File: config.mk
export PLATFORM = ihp-sg13g2
export DESIGN_NAME = alu_ctrl_seq
export DESIGN_NICKNAME = d
export VERILOG_FILES = /design/src/rtl/alu_ctrl_seq.sv
export SDC_FILE = /design/constraint.sdc
export NUM_CORES = 1
export LEC_CHECK = 0
export BUFFER_PORTS_ARGS = -buffer_cell sg13g2_buf_2
export CAP_MARGIN = 20
export CORE_MARGIN = 20
export CORE_UTILIZATION = 46
export CTS_CLUSTER_DIAMETER = 200
export CTS_CLUSTER_SIZE = 5
export DETAILED_ROUTE_END_ITERATION = 8
export HOLD_SLACK_MARGIN = 0.12
export PLACE_DENSITY = 0.69
export SLEW_MARGIN = 15
export SYNTH_ARGS = -nofsm -noshare
export SYNTH_HDL_FRONTEND = slang
export SYNTH_SLANG_ARGS = --single-unit
File: constraint.sdc
create_clock -name clk_i -period 3.1 [get_ports clk_i]
set_input_delay 0.775 -clock clk_i [delete_from_list [all_inputs] [get_ports clk_i]]
set_output_delay 0.775 -clock clk_i [all_outputs]
set_load 0.02 [all_outputs]
File: src/rtl/alu_ctrl_seq.sv
// Sequenced ALU control: decodes one instruction per handshake and issues its code for N beats.
// Optional macro ALU_CTRL_ILLEGAL_EN adds illegal_o and retires unknown ALUOp=10 functs without a beat.
module alu_ctrl_seq #(
    parameter int unsigned CTRL_W     = 4,
    parameter int unsigned ITER_W     = 8,
    parameter int unsigned POOL_BEATS = 4,
    parameter int unsigned FC_BEATS   = 16,
    parameter int unsigned CONV_BEATS = 9,
    parameter int unsigned BN_BEATS   = 2
) (
    input  logic              clk_i,
    input  logic              rst_n_i,
    input  logic              valid_i,
    input  logic [9:0]        funct_i,
    input  logic [1:0]        ALUOp_i,
    output logic              ready_o,
    input  logic              alu_ready_i,
    input  logic              flush_i,
    output logic [CTRL_W-1:0] ALUCtrl_o,
    output logic              alu_valid_o,
    output logic [ITER_W-1:0] iter_o,
    output logic              first_o,
    output logic              last_o,
    output logic              busy_o,
`ifdef ALU_CTRL_ILLEGAL_EN
    output logic              illegal_o,
`endif
    output logic              done_o
);

    typedef enum logic [1:0] {
        S_IDLE = 2'd0,
        S_RUN  = 2'd1,
        S_DONE = 2'd2
    } state_t;

    state_t            r_state, w_state_nxt;
    logic [CTRL_W-1:0] r_ctrl, w_ctrl_nxt;
    logic [ITER_W-1:0] r_iter, w_iter_nxt;
    logic [ITER_W-1:0] r_last, w_last_nxt;
    logic [CTRL_W-1:0] w_dec_code;
    logic [ITER_W-1:0] w_dec_last;
    logic              w_accept;
`ifdef ALU_CTRL_ILLEGAL_EN
    logic              w_dec_illegal;
    logic              r_illegal, w_illegal_nxt;
`endif

    // Instruction decode: control code and final beat index (N-1)
    always_comb begin
        w_dec_code = CTRL_W'(4'd1);
        w_dec_last = '0;
`ifdef ALU_CTRL_ILLEGAL_EN
        w_dec_illegal = 1'b0;
`endif
        case (ALUOp_i)
            2'b01: w_dec_code = CTRL_W'(4'd2);
            2'b10: begin
                case (funct_i)
                    10'b0000000000: w_dec_code = CTRL_W'(4'd1);
                    10'b0100000000: w_dec_code = CTRL_W'(4'd2);
                    10'b0000001000: w_dec_code = CTRL_W'(4'd6);
                    10'b0000000110: w_dec_code = CTRL_W'(4'd4);
                    10'b0000000111: w_dec_code = CTRL_W'(4'd3);
                    10'b1000000111: w_dec_code = CTRL_W'(4'd7);
                    10'b1100000111: begin
                        w_dec_code = CTRL_W'(4'd8);
                        w_dec_last = ITER_W'(POOL_BEATS - 1);
                    end
                    10'b1110000111: begin
                        w_dec_code = CTRL_W'(4'd9);
                        w_dec_last = ITER_W'(FC_BEATS - 1);
                    end
                    10'b1111000111: begin
                        w_dec_code = CTRL_W'(4'd10);
                        w_dec_last = ITER_W'(CONV_BEATS - 1);
                    end
                    10'b1010000111: begin
                        w_dec_code = CTRL_W'(4'd11);
                        w_dec_last = ITER_W'(BN_BEATS - 1);
                    end
`ifdef ALU_CTRL_ILLEGAL_EN
                    default: w_dec_illegal = 1'b1;
`else
                    default: w_dec_code = CTRL_W'(4'd1);
`endif
                endcase
            end
            default: w_dec_code = CTRL_W'(4'd1);
        endcase
    end

    assign ready_o  = rst_n_i && (r_state == S_IDLE);
    assign w_accept = valid_i && ready_o && !flush_i;

    // Next-state and datapath update; flush outranks accept and the final beat
    always_comb begin
        w_state_nxt = r_state;
        w_ctrl_nxt  = r_ctrl;
        w_iter_nxt  = r_iter;
        w_last_nxt  = r_last;
`ifdef ALU_CTRL_ILLEGAL_EN
        w_illegal_nxt = 1'b0;
`endif
        case (r_state)
            S_IDLE: begin
                if (w_accept) begin
`ifdef ALU_CTRL_ILLEGAL_EN
                    if (w_dec_illegal) begin
                        w_state_nxt   = S_DONE;
                        w_illegal_nxt = 1'b1;
                    end else begin
                        w_state_nxt = S_RUN;
                        w_ctrl_nxt  = w_dec_code;
                        w_last_nxt  = w_dec_last;
                        w_iter_nxt  = '0;
                    end
`else
                    w_state_nxt = S_RUN;
                    w_ctrl_nxt  = w_dec_code;
                    w_last_nxt  = w_dec_last;
                    w_iter_nxt  = '0;
`endif
                end
            end
            S_RUN: begin
                if (flush_i) begin
                    w_state_nxt = S_IDLE;
                end else if (alu_ready_i) begin
                    if (r_iter == r_last) begin
                        w_state_nxt = S_DONE;
                    end else begin
                        w_iter_nxt = r_iter + ITER_W'(1);
                    end
                end
            end
            S_DONE:  w_state_nxt = S_IDLE;
            default: w_state_nxt = S_IDLE;
        endcase
    end

    always_ff @(posedge clk_i) begin
        if (!rst_n_i) begin
            r_state <= S_IDLE;
            r_ctrl  <= CTRL_W'(4'd1);
            r_iter  <= '0;
            r_last  <= '0;
`ifdef ALU_CTRL_ILLEGAL_EN
            r_illegal <= 1'b0;
`endif
        end else begin
            r_state <= w_state_nxt;
            r_ctrl  <= w_ctrl_nxt;
            r_iter  <= w_iter_nxt;
            r_last  <= w_last_nxt;
`ifdef ALU_CTRL_ILLEGAL_EN
            r_illegal <= w_illegal_nxt;
`endif
        end
    end

    assign ALUCtrl_o   = r_ctrl;
    assign alu_valid_o = (r_state == S_RUN);
    assign iter_o      = r_iter;
    assign first_o     = alu_valid_o && (r_iter == '0);
    assign last_o      = alu_valid_o && (r_iter == r_last);
    assign busy_o      = (r_state != S_IDLE);
    assign done_o      = (r_state == S_DONE);
`ifdef ALU_CTRL_ILLEGAL_EN
    assign illegal_o   = r_illegal;
`endif

endmodule

After elaboration in Yosys (flattened, before gate mapping)

Cells that the tools add are included.
Widths: inputs -> output; s select.

Add/sub/neg operators: 1
Equal/unequal tests: 20
Mux-type cells: 14
Reduce and logical (&&, ||, !) cells: 13

Operators with widths:

| kind                 | number |
|---|---|
| $eq 10x10->1 const B | 5 |
| $pmux 4 s9           | 1 |
| $mux 8               | 4 |
| $eq 10x3->1 const B  | 2 |
| $pmux 4 s4           | 1 |
| $pmux 8 s2           | 1 |
| $eq 10x4->1 const B  | 1 |
| $eq 10x9->1 const B  | 1 |
| $add 8x1->8 const B  | 1 |
| $eq 8x8->1           | 1 |
| $logic_not 8->1      | 1 |
| $mux 2               | 4 |
| $ne 2x2->1 const B   | 4 |
| $pmux 4 s2           | 1 |
| $logic_and 1x1->1    | 5 |
| $reduce_and 5->1     | 1 |
| $eq 2x1->1 const B   | 2 |
| $eq 2x2->1 const B   | 2 |
| $mux 4               | 1 |
| $pmux 2 s2           | 1 |
| $reduce_bool 2->1    | 2 |
| $ne 3x2->1 const B   | 1 |
| $ne 3x3->1 const B   | 1 |
| $reduce_and 3->1     | 1 |
| other kinds (3)      | 3 |

Bits in registers: 22
Word-level logic and storage cells: 52

Logic depth before layout (Yosys ltp)

Gate-level depths: netlist of run 1.

Depth in word-level cells: 6
Gate-level depth with buffers: 7
Gate-level depth less buffers: 5

Least setup slack after synthesis of run 1

Ideal clock, no wire load.

Kind: in2out
Start point: input rst_n_i
End point: output ready_o
Data arrival time: 0.983 ns
Required time: 2.325 ns
Setup slack: 1.342 ns
Stages: 2
Path buffers: 0
Path through: inv_1 nor2_1

Cells in the longest elaborated chain, start to end: 1

Ends and longest elaborated chain:

| what              | line | RTL |
|---|---|---|
| from (decl)       | 12   | `input logic rst_n_i,` |
| $logic_and 1x1->1 | 93   | `assign ready_o = rst_n_i && (r_state == S_IDLE);` |
| to (decl)         | 16   | `output logic ready_o,` |

Every way passes these cells.

Final worst setup path of run 1

Ends and elaborated chain as after synthesis.

==> results of run 1 <==
[area by class of cell]
| class | count | area [sq um] |
|---|---|---|
| repair buffers | 37 | 330 |
| clock inverters | 2 | 10.9 |
| tie cells | 18 | 131 |
| flip-flops and latches | 18 | 882 |
| inverters | 7 | 38.1 |
| clock buffers | 5 | 45.4 |
| fillers | 247 | 1780 |
| multi-input cells | 112 | 1140 |
[routing by layer]
layer	part of all wire [%]	GRT usage, %
Metal2	55	13.5
Metal3	44	8.48
Metal4	0.63	0
Metal5	0	0
[worst max-delay path by stage]
stage / from / to / slack [ps] / depth (start not counted)
6_report: rst_n_i / ready_o / 1170 / 4
5_1_grt: rst_n_i / ready_o / 1130 / 4
4_1_cts: rst_n_i / ready_o / 1170 / 4
3_5_place_dp: rst_n_i / ready_o / 1170 / 4
3_3_place_gp: rst_n_i / ready_o / 1180 / 4
2_1_floorplan: rst_n_i / ready_o / 1340 / 2
[synth_stat cells (2+ instances only)]
master,number,area share [%]
inv_1,7,1.8
or2_1,3,1.3
nor2b_1,5,2.1
dfrbpq_1,18,41
o21ai_1,17,7.3
nand3_1,7,3.0
nor3_1,6,2.6
a21oi_1,5,2.1
xor2_1,5,3.4
nor4_2,2,2.0
nor2_1,12,4.1
nand4_1,4,2.0
a22oi_1,2,1.0
a21o_1,2,1.2
nor4_1,2,1.0
or3_1,4,2.4
xnor2_1,5,3.4
nand2_1,12,4.1
nand3b_1,4,2.4
buf_2,2,0.85
and2_1,4,1.7
nor2_2,4,2.0
[power by group through the flow]
stage	Clock, mW	Combinational, mW	Sequential (mW)
after global routing	0.0987	0.0520	0.314
after CTS	0.0879	0.0469	0.315
after global placement	0	0.0457	0.320
final	0.0853	0.0470	0.315
after floorplan	0	0.0287	0.321
after detailed placement	0	0.0467	0.320
[registers in the layout, indices dropped and copies added (netlist names)]
signal	cells
ALUCtrl_o	4
iter_o	8
r_last	4
r_state	2
[cells in the final DEF (no fill, tap or decap), types with 5 or more instances in the layout]
master and n:
dfrbpq_1 18, nand2_1 12, nand3_1 7, xor2_1 5
o21ai_1 17, xnor2_1 5, inv_1 9, nor2b_1 5
nor3_1 6, a21oi_1 5, tiehi 18, buf_2 39
nor2_1 12
[critical path: cells and delay by family]
family	cells	cell delay, ps
simple gates	1	80
buf+inv	3	300
[kinds of logic after synthesis]
family                    share of synthesized area [%]
and+or+nand+nor                                    33.6
AOI/OAI and AO/OA                                  13.0
DFF                                                41.5
buffers and inverters                              4.78
xor gates and xnor gates                           6.83
other                                             0.341
==> impl_metrics.yaml, run 1 <==
outcome:
  status: "completed"
final_layout:
  syn_to_final_growth_pct: 21.0
  drive_gt1_share_pct: 24.1
  postLayoutCoreUtil_pct: 59.2
  final_cell_area_sq_um: 2570
  nets: 216
  fin_cells: 199
  antenna_cells: 0
pwr:
  power_leakage_nw: 121
  p_int_mw: 0.366
  seq_power_share_pct: 70.4
  power.density_nw_per_um2: 174
  ir_drop_v: 0.00193
  power_switching_mw: 0.0811
  swShare_pct: 18.1
  combPwrFrac_pct: 10.5
  power_mw: 0.447
  clockPowerShare_pct: 19.1
hold_path:
  holdPathEnd: "r_last[1]"
  hp-class: "register to register"
  worstHoldStart: "r_last[1]"
  holdPathStages: 2
sta:
  max_slew_margin_pct: 92.3
  drv_fanout: 0
  setup_tns_ps: 0
  layout_setup_ws_ps: 1170
  tightestPinTransition_ps: 192
  period_needed_ps: 1930
  fin_crit_sh_pct: 62.1
  drv_slew: 0
  fmax_mhz: 519
  rsz0062_at_grt: "no"
  finalSetupViolations: 0
  finalHoldViolCount: 0
  whs_ps: 305
  fin_skew_ps: 6.03
routing:
  drtIter0Drc: 90
  metal3_length_um: 1830
  wl_metal2_um: 2300
  num_vias: 1090
  ant_nets: 0
  metal4WireLength_um: 26
  avgRoutedWirePerCell_um: 20.9
  drc: 0
  routed_wl_um: 4160
  viasPerCell: 5.48
  firstDrtPassIters: 4
clock_tree:
  cts_root_buf: "buf_2"
  postCtsHoldBufs: 0
  cts_sinks: 18
  postCtsSetupRepairBufs: 0
  cts-resized-gates: 0
  clkLatencyLatePin_ps: 200
  clk_path_buf_depth: 2
  cts_max_level: 2
  cts_buffers: 5
  cts_tree: "built"
  path_clk_slew_ps: 50
synthesis:
  yosysSeqAreaShare_pct: 41.5
  postSynthCellCount: 143
  synthFlopType: "dfrbpq_1"
  avgSynthCellArea_sq_um: 14.9
  synth_area_sq_um: 2130
  ys_warn_count: 1
  synth_cell_types: 33
  ys_seq_elements: 18
floorplan:
  num_io_pins: 35
  dieArea_sq_um: 11700
  start_util_pct: 48.9
  placementRows: 17
  core_area_sq_um: 4350
  dieWidth_um: 108
  die_y_um: 108
  tap_cells: 0
placed_design:
  post-place-cells: 192
  port_buffers: 34
  place_congestion: 0.527
  dpl.hpwl_um: 3430
  place_ws_ps: 1170
  placed_cell_area_sq_um: 2520
critical_path:
  critPathKind: "input port to primary output"
  critPathMaxStageDelay_ps: 110
  path_max_fanout: 8
  arrival_ps: 1150
  crit_path_top_delay_cell: "buf_2"
  cp-end-kind: "primary output"
  reg2reg_from: "iter_o[4]"
  r2r_setup_slack_ps: 1920
  worstReg2RegEnd: "iter_o[2]"
  rr_worst_depth: 6
  cp_common_cell: "buf_2"
  required_ps: 2320
  critPathLaunchType: "input port"
  cp_cell_sequence: "buf_2, inv_1, nor2_1, buf_2"
grt:
  grt-ovfl-total: 0
  grt_pass1_wl_um: 6550
  grt_antenna_before_repair: 0
  grt_usage_pct: 5.35
  grt_max_degree: 9
  grt_pass1_vias: 1112
run:
  cap_viol_max_count: 0
Power figures use the tool's default switching activity.
==> run 2, diff against run 1 <==
ABC_AREA = 1   (was default)
PLACE_DENSITY = 0.68   (was 0.69)
clock period = 1.82 ns   (was 3.1 ns; I/O delays follow)
==> run 2 against run 1 <==
  * Final area is 7.6% higher
  * Clock power is 130% higher
  * Total power is 84% higher
  * Register-to-register slack worse by 1300 ps
  * Wire length is 7.6% higher
  * Largest power group unchanged
  * Highest routed layer unchanged
==> impl_metrics.yaml, run 2 <==
placed_design:
  post-place-cells: 233
  port_buffers: 34
  place_ws_ps: 306
  dpl.hpwl_um: 3750
  place_congestion: 0.508
pwr:
  power_leakage_nw: 114
  power_mw: 0.823
  ir_drop_v: 0.00479
  power.density_nw_per_um2: 297
clock_tree:
  clkLatencyLatePin_ps: 190
  postCtsHoldBufs: 0
  cts-resized-gates: 0
  cts_sinks: 18
  postCtsSetupRepairBufs: 0
  cts_root_buf: "buf_4"
  cts_tree: "built"
  clk_path_buf_depth: 2
  cts_max_level: 2
  path_clk_slew_ps: 40
  cts_buffers: 5
synthesis:
  yosysMostFrequentCell: "nand2_1"
  synth_area_sq_um: 2250
  ys_warn_count: 1
  yosysSeqAreaShare_pct: 39.1
  synth_cell_types: 26
  post-synth-top-area-cell: "dfrbpq_1"
  ys_seq_elements: 18
  synth_comb_area_leader: "simple AND/OR/NAND/NOR gates"
  synth_simple_gate_area_share_pct: 37.9
  synth_area_leaders: "dfrbpq_1 39%, nand2_1 10%, nor2_1 9.0%"
  synthFlopType: "dfrbpq_1"
  ys_top_cells_by_count: "32 x nand2_1, 28 x nor2_1, 25 x inv_1"
  muxShareOfSynthArea_pct: 0
  postSynthCellCount: 181
  avgSynthCellArea_sq_um: 12.5
  synth-xor-area-share_pct: 2.58
  synth_compound_area_share_pct: 11.6
  yosysTopAreaCellShare_pct: 39.1
outcome:
  status: "completed"
critical_path:
  cp-end-kind: "primary output"
  critPathLaunchType: "register"
  critPathKind: "register to primary output"
  arrival_ps: 980
  critPathMaxStageDelay_ps: 220
  worstReg2RegEnd: "iter_o[1]"
  rr_worst_depth: 9
  r2r_setup_slack_ps: 610
  required_ps: 1360
  reg2reg_from: "r_state[0]"
  path_max_fanout: 6
  crit_path_top_delay_cell: "dfrbpq_1"
  cp_cell_sequence: "nor2_1, nand3_1, nor2_1, nand3_1, inv_1, buf_2"
hold_path:
  holdPathStages: 1
  hp-class: "register to register"
  holdPathEnd: "ALUCtrl_o[2]"
  worstHoldStart: "ALUCtrl_o[2]"
floorplan:
  die_y_um: 110
  num_io_pins: 35
  core_area_sq_um: 4470
  placementRows: 17
  dieWidth_um: 110
  tap_cells: 0
  start_util_pct: 50.4
  dieArea_sq_um: 12100
sta:
  tightestPinTransition_ps: 346
  fin_skew_ps: 3.15
  drv_fanout: 0
  drv_slew: 0
  rsz0062_at_grt: "no"
  fin_crit_sh_pct: 78.9
  period_needed_ps: 1440
  layout_setup_ws_ps: 384
  finalHoldViolCount: 0
  fmax_mhz: 696
  setup_tns_ps: 0
  max_slew_margin_pct: 86.2
  finalSetupViolations: 0
final_layout:
  largest_reg_flops: 8
  antenna_cells: 0
  syn_to_final_growth_pct: 22.9
  final_cell_mix: "34 x buf_2, 32 x nand2_1, 28 x nor2_1"
  final_common_cell: "buf_2"
  nFillCells: 269
  multi_input_area_sq_um: 1170
  ff_latch_area_sq_um: 882
  nets: 257
  drive_gt1_share_pct: 21.7
  fin_cells: 240
routing:
  metal4WireLength_um: 149
  ant_nets: 0
  avgRoutedWirePerCell_um: 18.7
  routed_wl_um: 4480
  firstDrtPassIters: 4
  metal3_length_um: 1680
  num_vias: 1212
  drtIter0Drc: 77
  drc: 0
  wl_metal2_um: 2650
  viasPerCell: 5.05
grt:
  grt_pass1_vias: 1215
  grt_pass1_wl_um: 7230
  grt_use_metal3_pct: 7.74
  grt-busiest-layer: "Metal2"
  grt_use_metal4_pct: 0
  grt-ovfl-total: 0
  use_metal2_pct: 14.5
  grt_max_degree: 9
  grt_usage_pct: 5.34
  grt_antenna_before_repair: 0
run:
  cap_viol_max_count: 0
-- run 2: changes by cell type after synthesis, moves of 5 or more --
cell	delta
nand2_1	+20
inv_1	+18
nor2_1	+16
o21ai_1	-8
nor3_1	+7
a21oi_1	+5
-- run 2: critical path, delay by kind of cell, from the launching register on --
kind | cells | cell delay, ps
AND/OR/NAND/NOR | 4 | 420
flip-flops | 1 | 220
buffers and inverters | 2 | 150
-- run 2: worst max-delay path by stage --
stage | slack [ps] | cells after the start | endpoint | startpoint
floorplan | 540 | 10 | iter_o[5] | rst_n_i
global placement | 330 | 7 | ALUCtrl_o[2] | rst_n_i
detailed placement | 310 | 7 | r_last[3] | rst_n_i
CTS | 350 | 6 | last_o | iter_o[6]
global route | 250 | 6 | last_o | iter_o[6]
finish | 380 | 6 | last_o | iter_o[6]
-- run 2: metal layers --
layer | part of all wire [%] | vias to the layer above
Metal1 | - | 694
Metal2 | 59 | 490
Metal3 | 38 | 28
Metal4 | 3.3 | 0
Metal5 | 0 | -
-- run 2: final cells by class --
| cell class | instances | area share [%] |
|---|---|---|
| inverter | 29 | 6.36 |
| clock inverter | 2 | 0.393 |
| clock buffer | 5 | 2.62 |
| multi-input combinational | 132 | 42.4 |
| timing repair buffer | 36 | 11.7 |
| sequential | 18 | 31.8 |
| tie | 18 | 4.72 |
-- run 2: per-stage QoR --
step	instance area [sq um]	hold slack, ps	util [%]
finish	2770	311	61.9
global route	2770	323	61.9
CTS	2770	315	61.9
detailed placement	2690	304	60.0
global placement	2690	300	60.0
floorplan	2380	301	-
-- run 2: power by group --
group / total [mW] / internal (mW) / switching (mW)
Clock: 0.194 / 0.104 / 0.0900
Sequential: 0.547 / 0.542 / 0.00426
Combinational: 0.0816 / 0.0309 / 0.0507
-- run 2: cell families (layout without fill, tap and decap cells) --
kind of cell | Yosys count | after routing
flops | 18 | 18
buf+inv | 30 | 72
other cells | 1 | 18
simple gates | 102 | 102
xor+xnor | 4 | 4
compound gates | 26 | 26
==> run 3, diff against run 2 <==
PLACE_DENSITY = 0.71   (was 0.68)
clock period = 1.3 ns   (was 1.82 ns; I/O delays follow)
==> run 3 against run 2 <==
  * First-iteration DRC count down 18%
  * Critical endpoint unchanged
  * Wire length is 3.0% higher
  * Critical path type unchanged
  * Sequential share of layout area decreased by 0.63 points
  * Clock-buffer cell count stayed put
  * Via count rose by 8.0%
  * Sequential cell count unchanged
==> impl_metrics.yaml, run 3 (synthesized netlist as in run 2, its figures left out) <==
outcome:
  status: "completed"
grt:
  grt_pass1_wl_um: 7570
  grt_pass1_vias: 1315
  grt-ovfl-total: 0
  grt_max_degree: 9
  grt_usage_pct: 5.59
  grt_antenna_before_repair: 0
floorplan:
  placementRows: 17
  dieWidth_um: 110
  core_area_sq_um: 4470
  num_io_pins: 35
  start_util_pct: 50.4
  dieArea_sq_um: 12100
  tap_cells: 0
  die_y_um: 110
critical_path:
  crit_path_top_delay_cell: "dfrbpq_2"
  critPathLaunchType: "register"
  critPathKind: "register to primary output"
  required_ps: 980
  path_max_fanout: 3
  cp_common_cell: "nand3_1"
  reg2reg_from: "iter_o[5]"
  cp-end-kind: "primary output"
  r2r_setup_slack_ps: 150
  critPathMaxStageDelay_ps: 190
  worstReg2RegEnd: "iter_o[5]"
  arrival_ps: 900
  rr_worst_depth: 11
  cp_cell_sequence: "nor2_1, nand3_1, nor2_2, nand3_1, inv_1, buf_2"
  startpoint: "iter_o[5]"
placed_design:
  place_congestion: 0.520
  port_buffers: 34
  dpl.hpwl_um: 3760
routing:
  drtIter0Drc: 63
  firstDrtPassIters: 4
  ant_nets: 0
  num_vias: 1309
  viasPerCell: 5.28
  topRoutingLayerUsed: "Metal4"
  routed_wl_um: 4610
  drc: 0
  wl_metal2_um: 2560
  avgRoutedWirePerCell_um: 18.6
  metal3_length_um: 1870
  metal4WireLength_um: 184
final_layout:
  drive_gt1_share_pct: 26.2
  final_common_cell: "buf_2"
  final_cell_mix: "36 x buf_2, 32 x nand2_1, 27 x nor2_1, 27 x inv_1, 18 x tiehi"
  antenna_cells: 0
  syn_to_final_growth_pct: 27.1
  nets: 265
  largest_reg_flops: 8
sta:
  setup_tns_ps: 0
  fin_skew_ps: 4.09
  rsz0062_at_grt: "yes"
  drv_slew: 0
  max_slew_margin_pct: 92.2
  period_needed_ps: 1230
  tightestPinTransition_ps: 195
  whs_ps: 316
  finalSetupViolations: 0
  fmax_mhz: 815
  finalHoldViolCount: 0
  fin_crit_sh_pct: 94.4
  drv_fanout: 0
hold_path:
  holdPathEnd: "ALUCtrl_o[2]"
  hp-class: "register to register"
  holdPathStages: 1
  worstHoldStart: "ALUCtrl_o[2]"
pwr:
  power_leakage_nw: 109
  ir_drop_v: 0.00528
  power_mw: 1.16
  power.density_nw_per_um2: 405
clock_tree:
  cts_sinks: 18
  postCtsHoldBufs: 0
  cts_tree: "built"
  path_clk_slew_ps: 40
  clkLatencyLatePin_ps: 190
  cts_max_level: 2
  clk_path_buf_depth: 2
  cts_buffers: 5
  cts_root_buf: "buf_4"
run:
  cap_viol_max_count: 0
## run 3: where the power goes
group	switching, mW	internal, mW
registers	0.00592	0.761
logic	0.0734	0.0472
clock network	0.126	0.146
## run 3: worst max-delay path by stage
stage,cells after the start,end,slack (ps)
6_report,6,last_o,70
5_1_grt,6,last_o,-10
4_1_cts,6,last_o,20
3_5_place_dp,9,ALUCtrl_o[0],3
3_3_place_gp,8,ALUCtrl_o[1],50
2_1_floorplan,10,iter_o[5],150
## run 3: metal layers
metal | GRT usage [%] | up-vias
Metal1 | - | 708
Metal2 | 15.1 | 567
Metal3 | 7.95 | 34
Metal4 | 0.276 | 0
Metal5 | 0 | -
## run 3: final cells by class
type,count,area (sq um)
clock buffer,5,72.6
sequential,18,894
multi-input combinational,132,1190
tie,18,131
timing repair buffer,44,392
clock inverter,2,10.9
inverter,29,176
fill,258,1610
## run 3: timing repair
| item | 4_1_cts | 5_1_grt |
|---|---|---|
| setup buffers | 1 | 3 |
| pin swaps | 1 | 3 |
| endpoints found under the setup margin | 1 | 7 |
| resized for setup | 1 | 11 |
## run 3: per-stage QoR
stage / std cells / utilization (%) / area (sq um) / setup slack (ps)
floorplan: 198 / - / 2380 / 147
global placement: 237 / 60.8 / 2720 / 53.3
detailed placement: 237 / 60.8 / 2720 / 2.57
CTS: 245 / 62.9 / 2810 / 20.1
global route: 248 / 64.1 / 2860 / -9.91
finish: 248 / 64.1 / 2860 / 73.1
## run 3: worst max-delay path, delay by kind of cell (launching register included)
family        cells  cell delay, ps
simple gates      4             380
flops             1             190
buf+inv           2             140
